<file path="src/rtl/up_counter.sv">
// rtl/up_counter.sv - free-running binary up-counter with terminal-count and wrap pulse (optional UP_COUNTER_SATURATE_EN)
module up_counter #(
    parameter int WIDTH = 6
) (
    input  logic             clk,
    input  logic             rst,
    output logic [WIDTH-1:0] count,
    output logic             tc,
    output logic             wrap
);

    localparam logic [WIDTH-1:0] COUNT_MAX = {WIDTH{1'b1}};

    logic [WIDTH-1:0] count_q;
    logic [WIDTH-1:0] count_d;
    logic             wrap_q;
    logic             wrap_d;
    logic             at_max;

    assign at_max = (count_q == COUNT_MAX);

    // Next-state: advance by one; at all-ones either hold (saturating) or roll to zero and flag the wrap.
    always_comb begin
        count_d = count_q + WIDTH'(1);
        wrap_d  = 1'b0;
`ifdef UP_COUNTER_SATURATE_EN
        if (at_max) begin
            count_d = count_q;
        end
`else
        wrap_d  = at_max;
`endif
    end

    // State register; reset wins over increment and never produces a wrap pulse.
    always_ff @(posedge clk) begin
        if (rst) begin
            count_q <= '0;
            wrap_q  <= 1'b0;
        end else begin
            count_q <= count_d;
            wrap_q  <= wrap_d;
        end
    end

    assign count = count_q;
    assign wrap  = wrap_q;
    assign tc    = at_max;

endmodule

</file>
<file path="config.mk">
export PLATFORM = asap7
export DESIGN_NAME = up_counter
export DESIGN_NICKNAME = d
export VERILOG_FILES = /design/src/rtl/up_counter.sv
export SDC_FILE = /design/constraint.sdc
export NUM_CORES = 1
export LEC_CHECK = 0
export ABC_CLOCK_PERIOD_IN_PS = 160
export BUFFER_PORTS_ARGS = -buffer_cell BUFx2_ASAP7_75t_R
export CAP_MARGIN = 20
export CELL_PAD_IN_SITES_DETAIL_PLACEMENT = 1
export CELL_PAD_IN_SITES_GLOBAL_PLACEMENT = 2
export CORE_AREA = 1 1 5.1 5.3
export CORNER = BC
export CTS_CLUSTER_DIAMETER = 30
export DETAILED_ROUTE_END_ITERATION = 10
export DIE_AREA = 0 0 6.1 6.3
export MAX_ROUTING_LAYER = M5
export PLACE_DENSITY_LB_ADDON = 0.25
export SYNTH_ARGS = -nofsm -noshare
export SYNTH_HDL_FRONTEND = slang
export SYNTH_SLANG_ARGS = --single-unit
</file>
<file path="constraint.sdc">
# times in ps, capacitances in fF
create_clock -name clk -period 160 [get_ports clk]
set_input_delay 32 -clock clk [delete_from_list [all_inputs] [get_ports clk]]
set_output_delay 32 -clock clk [all_outputs]
set_load 3 [all_outputs]
</file>
; Word-level counts from Yosys, hierarchy flattened
; Index checks and enable logic that the tools add are counted.
[op_classes]
addsub = 1
eq_ne = 1
[op_table]
columns = op, count
row1 = "adder 6 x 1 -> 6 bit, second input constant", 1
row2 = "equality test 6 bit, second input constant", 1
[totals]
reg_bits = 7
output_inout_bits = 8
wordCells = 4
inputBits = 2

; Depth between registers and ports, before layout
; Gate-level depths: netlist of run 1.
[logic_depth]
depth_word = 1
ltp_mapped = 3
depth_no_buf = 3

; Worst setup path after synthesis of run 1
; OpenSTA, ideal clock, no wires.
[synth_timing]
kind = register to output
startpoint = reg count_q[0], in the netlist count[0]
endpoint = out tc
stages_incl_launch_ff = 3
setup_slack_ps = 19.4
required_time_ps = 128.0
arrival_ps = 108.6
n_path_buf = 0
cell_sequence = DFFHQNx1 -> OR5x2 -> NOR2x1
[synth_between]
elab_chain_cells = 1
[synth_rtl]
columns = item, line
row1 = start: declaration, 14  ; logic [WIDTH-1:0] count_q;
row2 = start signal: assignment, 41  ; count_q <= count_d;
row3 = equality test 6 bit, 20  ; assign at_max = (count_q == COUNT_MAX);
row4 = end: declaration, 8  ; output logic tc,
; Every way passes these cells.

; Worst setup path after layout of run 1
[layout_timing]
startpoint = reg count_q[1], in the netlist count[1]
endpoint = out tc
; The elaborated chain is that of the path after synthesis.

==> summary.md, run 1 <==
| Metric | Value |
|---|---|
| Status | finished with violations |
| Violated checks | setup timing |
| Starting DRC count in detailed routing | 10 |
| Number of port buffers | 9 |
| Final period util | 102% |
| Final WS setup | -3.76 ps |
| Grt ovf | 0 |
| Final setup viols | 1 |
| M2 Wirelength | just under 30 um |
| Post-synth ARST share | 0% |
| DR vias | ~310 |
| DIE HEIGHT | between 6 and 7 um |
| Fmax | between 6000 and 7000 MHz |
| Sw Share | about a quarter |
| Wire per inst | between 0.9 and 1 um |
| Synth area leader | DFFHQNx1 |
| FF+latch count, synth | 7 |
| Worst slew pin tran | around 33 ps |
| Post-DP HPWL | 64.1 um |
| Vias in the first global route | ~340 |
| Pwr Density | about 23,000 nW/um^2 |
| Vias per cell | just under 4 |
| Pint | about 110 uW |
| Crit path DAT | around 130 ps |
| CTS tree | built |
| Skew-Pair Late Insertion Delay | 28 ps |
| Clock Power Share | 38.8% |
| Mapped Area | approximately 4.1 sq um |
| Share of total power in sequential cells | a little under half |
| Hold Vio Cnt, Final | 0 |
| DIE AREA | between 30 and 40 sq um |
| Synthesized Nets | 34 |
| Leak | 0.00416 uW |
| Hold Worst Slack | about 20 ps |
| Worst Path Max Fanout | 2 |
| Cells along the critical path | OR5x2 -> NOR2x1 -> BUFx3 |
| Main flop type after synthesis | DFFHQNx1 |
| Warnings from Yosys | 1 |
| Share of cells above drive strength 1 | roughly half |
| Die X | 6.10 um |
| HP Class | input port to register |
| Count leader, synth | INVx1 |
| Core box area | between 15 and 20 sq um |
| Slew Limit Headroom | between 80 and 90% |
| H-tree levels | 1 |
| Critical Path Slowest Stage Cell | OR5x2 |
| Post-layout util | between 30% and 40% |
| Pre-CTS WS | between 10 and 15 ps |
| Net Sw Power | between 30 and 40 uW |
| Max-cap viol count | 0 |
| Antenna diode count | 0 |
| DRC Markers | 0 |
| Critical Path Start Type | register |
| # IOs | 10 |
| Top post-synthesis cells by area | DFFHQNx1, INVx1, AND3x1, AND2x2, NAND2x1 |
| Largest net degree at the start of global routing | 7 |
| M3 routed WL | 35 um |
| Site row count | 15 |
| Yosys top cell area share | roughly half |
| Clock Sinks | 7 |
| Clk slew on worst S/H paths | between 10 and 15 ps |
| M4 WL | 6 um |
| Filler cells | around 120 |
| Cells after Synth | 32 |
| Final Max Tran Viols | 0 |
| Mean cell area of the mapped netlist | 0.129 sq um |
| CP required | around 130 ps |
| Layout Area Growth over Synthesis | 57.0% |
| First-pass GRT wire length | 132 um |
| Antenna Nets Post-Route | 0 |
| Combinational share of power | between 10% and 20% |
| Pre-antenna DRT Iters | 2 |
| Inserted Clock Buffers | 3 |
| CTS Root Buffer Type | BUFx2 |
| Peak supply drop | 3.07 mV |
| Clk buf depth | 2 |
| Seq/Total Area, Yosys | 49.3% |
| RD Place Congestion | 0.471 |
| Critical setup path kind | register to output pin |
| Worst setup EP type | output pin |
| Slowest cell delay on critical path | 42 ps |
| Final net count | 54 |
| GRT Util Overall | under 10% |
| Starting Density | 25.2% |
| Worst Skew | about 1.6 ps |
| Synth cell count leaders | INVx1, DFFHQNx1, AND3x1 |
| DRT Wirelength | 78 um |
| Yosys cell types | 14 |
| Unrepaired setup endpoints after global routing | true |
| Period minus WS final | between 150 and 200 ps |
## state kept, by name, indices dropped and copies added (netlist names)
register  flops
count         6
wrap          1
## path summary, 6_finish.rpt
| kind | startpoint | depth (start not counted) | end | slack, ps |
|---|---|---|---|---|
| hold / removal | rst | 3 | wrap | 20 |
| hold reg to reg | count[5] | 2 | wrap | 46 |
| setup reg to reg | count[1] | 4 | wrap | 28 |
| setup / recovery | count[1] | 3 | tc | -4 |
## final cells by class
class	count	area, sq um	area share (%)
sequential	7	2.04	31.4
inverter	9	0.408	6.28
clock buffer	4	0.292	4.48
tap	30	0.875	13.5
timing repair buffer	15	1.20	18.4
multi-input combinational	16	1.69	26.0
## cell families after synthesis
group	synth area share [%]
flip-flops	49.3
buffers and inverters	9.86
XOR/XNOR	8.10
AO/OA/AOI/OAI	2.11
AND/OR/NAND/NOR	30.6
## what timing repair did
| action | in CTS | in global routing |
|---|---|---|
| endpoints found under the setup margin | 1 | 1 |
| gates cloned | 0 | 0 |
| hold buffers | 0 | 0 |
| setup buffers | 2 | 0 |
| gates resized for setup | 1 | 0 |
| pin swaps | 1 | 1 |
## cells in the final DEF (no fill, tap or decap)
master / count
OR4x2: 1
BUFx3: 7
NOR2x1: 1
BUFx2: 12
NAND2x1: 2
DFFHQNx1: 7
INVx2: 1
XNOR2x1: 1
XOR2x2: 1
AO21x1: 1
INVx1: 8
AND2x2: 2
AND3x1: 3
OR5x2: 1
OR3x1: 2
AND2x4: 1
## metal layers
metal	GRT usage (%)	up-vias	share of wire, %
M7	-	-	0
M6	-	0	0
M5	2.39	0	9.0
M4	2.87	8	7.7
M3	5.13	19	45
M2	4.71	151	37
M1	-	134	-
## per-stage QoR
stage / total power (uW) / cell area (sq um) / std cells / setup TNS, ps
6_report: 148 / 6.50 / 81 / -3.76
5_1_grt: 151 / 6.50 / 81 / -7.38
4_1_cts: 149 / 6.50 / 81 / -6.80
3_5_place_dp: 92.3 / 6.02 / 75 / 0
3_3_place_gp: 92.2 / 6.02 / 75 / 0
2_1_floorplan: 84.5 / 4.14 / 32 / 0
## worst max-delay path: cells and delay by family (launching register included)
kind | cells | cell delay, ps
buffers and inverters | 1 | 15
DFF | 1 | 37
and+or+nand+nor | 2 | 51
## power by group through the flow
stage / Sequential [uW] / Clock [uW] / Combinational, uW
floorplan: 74.1 / 0 / 10.3
global placement: 72.5 / 0 / 19.7
detailed placement: 72.4 / 0 / 19.8
CTS: 70.5 / 58.3 / 19.9
global route: 70.6 / 60.3 / 20.6
finish: 70.5 / 57.2 / 19.8
No activity file was read; power rests on OpenSTA's default activity.
==> inputs of run 2 (changes only) <==
CTS_BUF_LIST = BUFx16f_ASAP7_75t_R   (was default)
==> summary.md, run 2 (synthesis gave the netlist of run 1 again) <==
| Metric | Value |
|---|---|
| Number of port buffers | 9 (unchanged) |
| Critical Path Start Type | register |
| Skew-Pair Late Insertion Delay | 26 ps (about the same) |
| Final net count | 54 (unchanged) |
| M4 WL | 7 um (+17%) |
| Final setup viols | 1 (unchanged) |
| Antenna Nets Post-Route | 0 (unchanged) |
| Slowest cell delay on critical path | 42 ps (about the same) |
| RD Place Congestion | 0.471 (unchanged) |
| Fmax | 6170 MHz (+1.1%) |
| Final WS setup | -2.03 ps (+1.72 ps) |
| Vias per cell | 3.79 (-1.6%) |
| # IOs | 10 (unchanged) |
| Most frequent cells in the layout | INVx1, BUFx2, DFFHQNx1, BUFx3 |
| Violated checks | setup timing |
| Share of cells above drive strength 1 | 49.0% (-2.0 points) |
| Worst slew pin tran | 33.1 ps (+0.160 ps) |
| Filler cells | 118 (-4.1%) |
| Layout Area Growth over Synthesis | 74.3% |
| Starting DRC count in detailed routing | 10 (unchanged) |
| Largest net degree at the start of global routing | 7 (unchanged) |
| Peak supply drop | 13.9 mV (+350%) |
| Unrepaired setup endpoints after global routing | true |
| DIE AREA | 38.4 sq um (unchanged) |
| Clk slew on worst S/H paths | 6 ps (-6 ps) |
| H-tree levels | 1 (unchanged) |
| Crit path DAT | 130 ps (-2 ps) |
| GRT Util Overall | 3.98% (+0.074 points) |
| M3 routed WL | 41 um (+17%) |
| Clock Sinks | 7 (unchanged) |
| DR vias | 307 (-1.6%) |
| CTS tree | built |
| Antenna diode count | 0 (unchanged) |
| Critical Path Slowest Stage Cell | OR5x2 |
| Hold Worst Slack | 22.6 ps (+2.58 ps) |
| Pwr Density | 41,900 nW/um^2 (+85%) |
| CTS Root Buffer Type | BUFx16f |
| Final period util | 101% (-1.1 points) |
| Register-to-register setup slack | 26 ps (-2 ps) |
| Pre-CTS WS | 13.4 ps (unchanged) |
| HP Class | input port to register |
| Site row count | 15 (unchanged) |
| DRT Wirelength | 83 um (+6.4%) |
| Setup crit start | count[1] |
| Post-layout util | 44.0% (+4.4 points) |
| Worst Path Max Fanout | 2 (unchanged) |
| Vias in the first global route | 346 (+2.7%) |
| Inserted Clock Buffers | 3 (unchanged) |
| Core box area | 16.4 sq um (unchanged) |
| Tot Pwr | 302 uW (+100%) |
| Cells along the critical path | OR5x2 -> NOR2x1 -> BUFx3 |
| Leading cell type in the layout, fill and taps excluded | INVx1 |
| Die X | 6.10 um (unchanged) |
| CP required | 128 ps (about the same) |
| Grt ovf | 0 (unchanged) |
| Pre-antenna DRT Iters | 2 (unchanged) |
| Slew Limit Headroom | 89.7% (about the same) |
| Post-DP HPWL | 64.1 um (unchanged) |
| DRC Markers | 0 (unchanged) |
| R2r startpoint | count[1] |
| Critical setup path kind | register to output pin |
| Max FFs per register | 6 (unchanged) |
| Leak | 0.00498 uW (+20%) |
| Hold path start | rst |
| Clk buf depth | 2 (unchanged) |
| Worst setup EP type | output pin |
| First-pass GRT wire length | 136 um (+3.0%) |
| Status | finished with violations |
| DIE HEIGHT | 6.30 um (unchanged) |
| Final Max Tran Viols | 0 (unchanged) |
| Worst Skew | 0.555 ps (-1.09 ps) |
| Max-cap viol count | 0 (unchanged) |
| Wire per inst | 1.02 um (+6.4%) |
| Placed cells | 75 (unchanged) |
| Starting Density | 25.2% (unchanged) |
| Hold Vio Cnt, Final | 0 (unchanged) |
| M2 Wirelength | 27 um (-6.9%) |
| Period minus WS final | 162 ps (-1.72 ps) |
| Layout Cells excl Fill | 81 (unchanged) |
==> run 2: cell count changes in the layout (fill, tap and decap cells not counted), sizes merged <==
| cell | change |
|---|---|
| BUF | -1 |
| INV | +1 |
==> run 2: path summary, 6_finish.rpt <==
kind                            depth (start not counted)    to
worst min register to register                          2  wrap
worst min-delay path                                    3  wrap
worst max-delay path                                    3    tc
worst max register to register                          4  wrap
==> run 2: area by class of cell <==
| cell class | instances | area, sq um | share of cell area (%) |
|---|---|---|---|
| inverters | 9 | 0.408 | 5.66 |
| multi-input cells | 16 | 1.69 | 23.4 |
| clock inverters | 1 | 0.0437 | 0.606 |
| well taps | 30 | 0.875 | 12.1 |
| flip-flops and latches | 7 | 2.04 | 28.3 |
| clock buffers | 3 | 0.962 | 13.3 |
| repair buffers | 15 | 1.20 | 16.6 |
==> run 2: routing by layer <==
metal / up-vias / part of all wire [%] / GRT usage [%]
M1: 133 / - / -
M6: 0 / 0 / -
M7: - / 0 / -
M4: 8 / 8.4 / 2.98
M2: 150 / 33 / 4.50
M3: 16 / 49 / 6.02
M5: 0 / 7.2 / 1.63
==> run 2: power breakdown <==
part / internal [uW] / total (uW) / switching (uW) / leakage, uW
combinational: 10.4 / 19.8 / 9.42 / 0.00285
sequential: 70.1 / 71.4 / 1.25 / 0.00114
clock: 172 / 211 / 39.7 / 0.000995
total: 252 / 302 / 50.4 / 0.00498
==> run 2: critical path, delay by kind of cell, from the launching register on <==
family,cells,cell delay (ps)
buffers and inverters,1,16
AND/OR/NAND/NOR,2,51
flip-flops,1,36
==> run 2: repair_timing <==
action | CTS | global route
pin swaps | 1 | 1
setup buffers | 2 | 0
hold buffers | 0 | 0
resized for setup | 1 | 0
setup endpoints to repair | 1 | 1
==> run 2: stage by stage <==
step	setup TNS (ps)	area, sq um
after floorplan	0	4.14
after global placement	0	6.02
after detailed placement	0	6.02
after CTS	-2.67	7.22
after global routing	-4.20	7.22
final	-2.03	7.22
==> inputs of run 3 (changes only) <==
--- a/config.mk
+++ b/config.mk
@@ -17,4 +17,5 @@
 export DETAILED_ROUTE_END_ITERATION = 10
 export DIE_AREA = 0 0 6.1 6.3
+export GPL_ROUTABILITY_DRIVEN = 0
 export MAX_ROUTING_LAYER = M5
 export PLACE_DENSITY_LB_ADDON = 0.25
==> constraint.sdc (replaced) <==
# times in ps, capacitances in fF
create_clock -name clk -period 160 [get_ports clk]
set_input_delay 32 -clock clk [delete_from_list [all_inputs] [get_ports clk]]
set_output_delay 32 -clock clk [all_outputs]
set_load 1 [all_outputs]
==> summary.md, run 3 (synthesis gave the netlist of run 1 again) <==
| Metric | Value |
|---|---|
| Status | finished with violations |
| Violated checks | setup timing |
| Final Cell Area | 7.22 sq um (unchanged) |
| Critical setup path kind | register to output pin |
| Cells along the critical path | OR5x2 -> NOR2x1 -> BUFx3 |
| Grt ovf | 0 (unchanged) |
| DIE AREA | 38.4 sq um (unchanged) |
| Worst Skew | 1.08 ps (+0.524 ps) |
| Leading cell type in the layout, fill and taps excluded | INVx1 |
| Slew Limit Headroom | 89.5% (-0.16 points) |
| Hold Worst Slack | 23.0 ps (+0.429 ps) |
| Final Max Tran Viols | 0 (unchanged) |
| Final net count | 54 (unchanged) |
| Final WS setup | -4.03 ps (-2.00 ps) |
| CP required | 128 ps (about the same) |
| Vias in the first global route | 323 (-6.6%) |
| Hold Vio Cnt, Final | 0 (unchanged) |
| H-tree levels | 1 (unchanged) |
| Critical Path Slowest Stage Cell | OR5x2 |
| Max FFs per register | 6 (unchanged) |
| Leak | 0.00498 uW (about the same) |
| Reg-to-Reg End | count[5] |
| CTS tree | built |
| DRC Markers | 0 (unchanged) |
| Final period util | 103% (+1.2 points) |
| Site row count | 15 (unchanged) |
| Sw Share | 16.5% (-0.14 points) |
| Clk buf depth | 2 (unchanged) |
| Antenna Nets Post-Route | 0 (unchanged) |
| Clk slew on worst S/H paths | 6 ps (about the same) |
| Starting DRC count in detailed routing | 3 (-7) |
| Net Sw Power | 49.9 uW (-1.0%) |
| R2R cell count | 4 (unchanged) |
| Post-placement cell area | 5.93 sq um (-1.5%) |
| First-pass GRT wire length | 138 um (+1.5%) |
| Max-cap viol count | 0 (unchanged) |
| Largest net degree at the start of global routing | 7 (unchanged) |
| Unrepaired setup endpoints after global routing | true |
| DR top layer | M5 |
| Worst setup EP type | output pin |
| Termination of the worst setup path | tc |
| M2 Wirelength | 27 um (unchanged) |
| Pre-antenna DRT Iters | 2 (unchanged) |
| Slowest cell delay on critical path | 45 ps (+3 ps) |
| Setup crit start | count[2] |
| Clock Power Share | 70.4% (+0.5 points) |
| # IOs | 10 (unchanged) |
| Setup TNS | -4.03 ps (-2.00 ps) |
| Tot Pwr | 302 uW (-0.19%) |
| Starting Density | 25.2% (unchanged) |
| Antenna diode count | 0 (unchanged) |
| Number of port buffers | 9 (unchanged) |
| Pwr Density | 41,800 nW/um^2 (-0.19%) |
| HP Class | input port to register |
| M4 WL | 7 um (unchanged) |
| Vias per cell | 3.80 (+0.33%) |
| Die X | 6.10 um (unchanged) |
| Share of cells above drive strength 1 | 49.0% (unchanged) |
| Clock Sinks | 7 (unchanged) |
| Most frequent cells in the layout | INVx1, BUFx2, DFFHQNx1, BUFx3 |
| M3 routed WL | 32 um (-22%) |
| Pint | 252 uW (about the same) |
| GRT Util Overall | 4.06% (+0.078 points) |
| Layout Area Growth over Synthesis | 74.3% (unchanged) |
| Inserted Clock Buffers | 3 (unchanged) |
| Register-to-register setup slack | 25 ps (about the same) |
| Peak supply drop | 9.78 mV (-29%) |
| Post-DP HPWL | 59.8 um (-6.7%) |
| Period minus WS final | 164 ps (+2.00 ps) |
| Share of total power in sequential cells | 23.6% (about the same) |
| Worst slew pin tran | 33.6 ps (+0.511 ps) |
| Combinational share of power | 5.9% (-0.6 points) |
| Fmax | 6100 MHz (-1.2%) |
| Critical Path Start Type | register |
| Skew-Pair Late Insertion Delay | 27 ps (about the same) |
| CTS Root Buffer Type | BUFx16f |
| Crit path DAT | 132 ps (+2 ps) |
| DRT Wirelength | 77 um (-7.2%) |
| Worst Path Max Fanout | 4 (+2) |
| Wire per inst | 0.951 um (-7.2%) |
| Core box area | 16.4 sq um (unchanged) |
| DIE HEIGHT | 6.30 um (unchanged) |
| DR vias | 308 (+0.33%) |
| Final setup viols | 1 (unchanged) |
| R2r startpoint | count[2] |
## run 3: cell counts in the layout (fill, tap and decap cells not counted)
No cell type changed its count.
## run 3: metrics by stage
stage / util (%) / std cells / setup slack (ps)
after floorplan: - / 32 / 23.6
after global placement: 36.2 / 74 / 19.2
after detailed placement: 36.2 / 74 / 18.1
after CTS: 43.5 / 80 / -6.56
after global routing: 44.0 / 81 / -8.29
final: 44.0 / 81 / -4.03
## run 3: per-layer routing
metal	track usage, %	vias up
M7	-	-
M6	-	0
M5	3.59	0
M4	2.06	10
M3	4.56	18
M2	5.65	146
M1	-	134
## run 3: power groups by stage
stage	clock network, uW	logic [uW]	registers, uW
after floorplan	0	8.58	74.1
after global placement	0	16.8	72.8
after detailed placement	0	17.0	72.7
after CTS	214	18.1	71.4
after global routing	217	18.9	71.5
final	213	17.9	71.3
## run 3: worst min-delay path by stage
stage | from | endpoint | slack (ps) | cells past startpoint
after floorplan | rst | wrap | 37 | 2
after global placement | count[5] | wrap | 47 | 2
after detailed placement | count[5] | wrap | 48 | 2
after CTS | rst | wrap | 23 | 3
after global routing | rst | wrap | 24 | 3
final | rst | wrap | 23 | 3
## run 3: final cells by class
cell class | instances | area (sq um)
Fill cell | 107 | 9.19
Sequential cell | 7 | 2.04
Inverter | 9 | 0.408
Clock buffer | 3 | 0.962
Tap cell | 30 | 0.875
Timing Repair Buffer | 15 | 1.20
Multi-Input combinational cell | 16 | 1.69
Clock inverter | 1 | 0.0437
## run 3: repair_timing
item | CTS | global route
pin swaps | 1 | 1
hold buffers | 0 | 0
endpoints found under the setup margin | 1 | 1
gates resized for setup | 1 | 0
setup buffers | 2 | 1
## run 3: worst max-delay path: cells and delay by family (launching register included)
family	cells	cell delay, ps
simple gates	2	55
flops	1	37
buf+inv	1	13
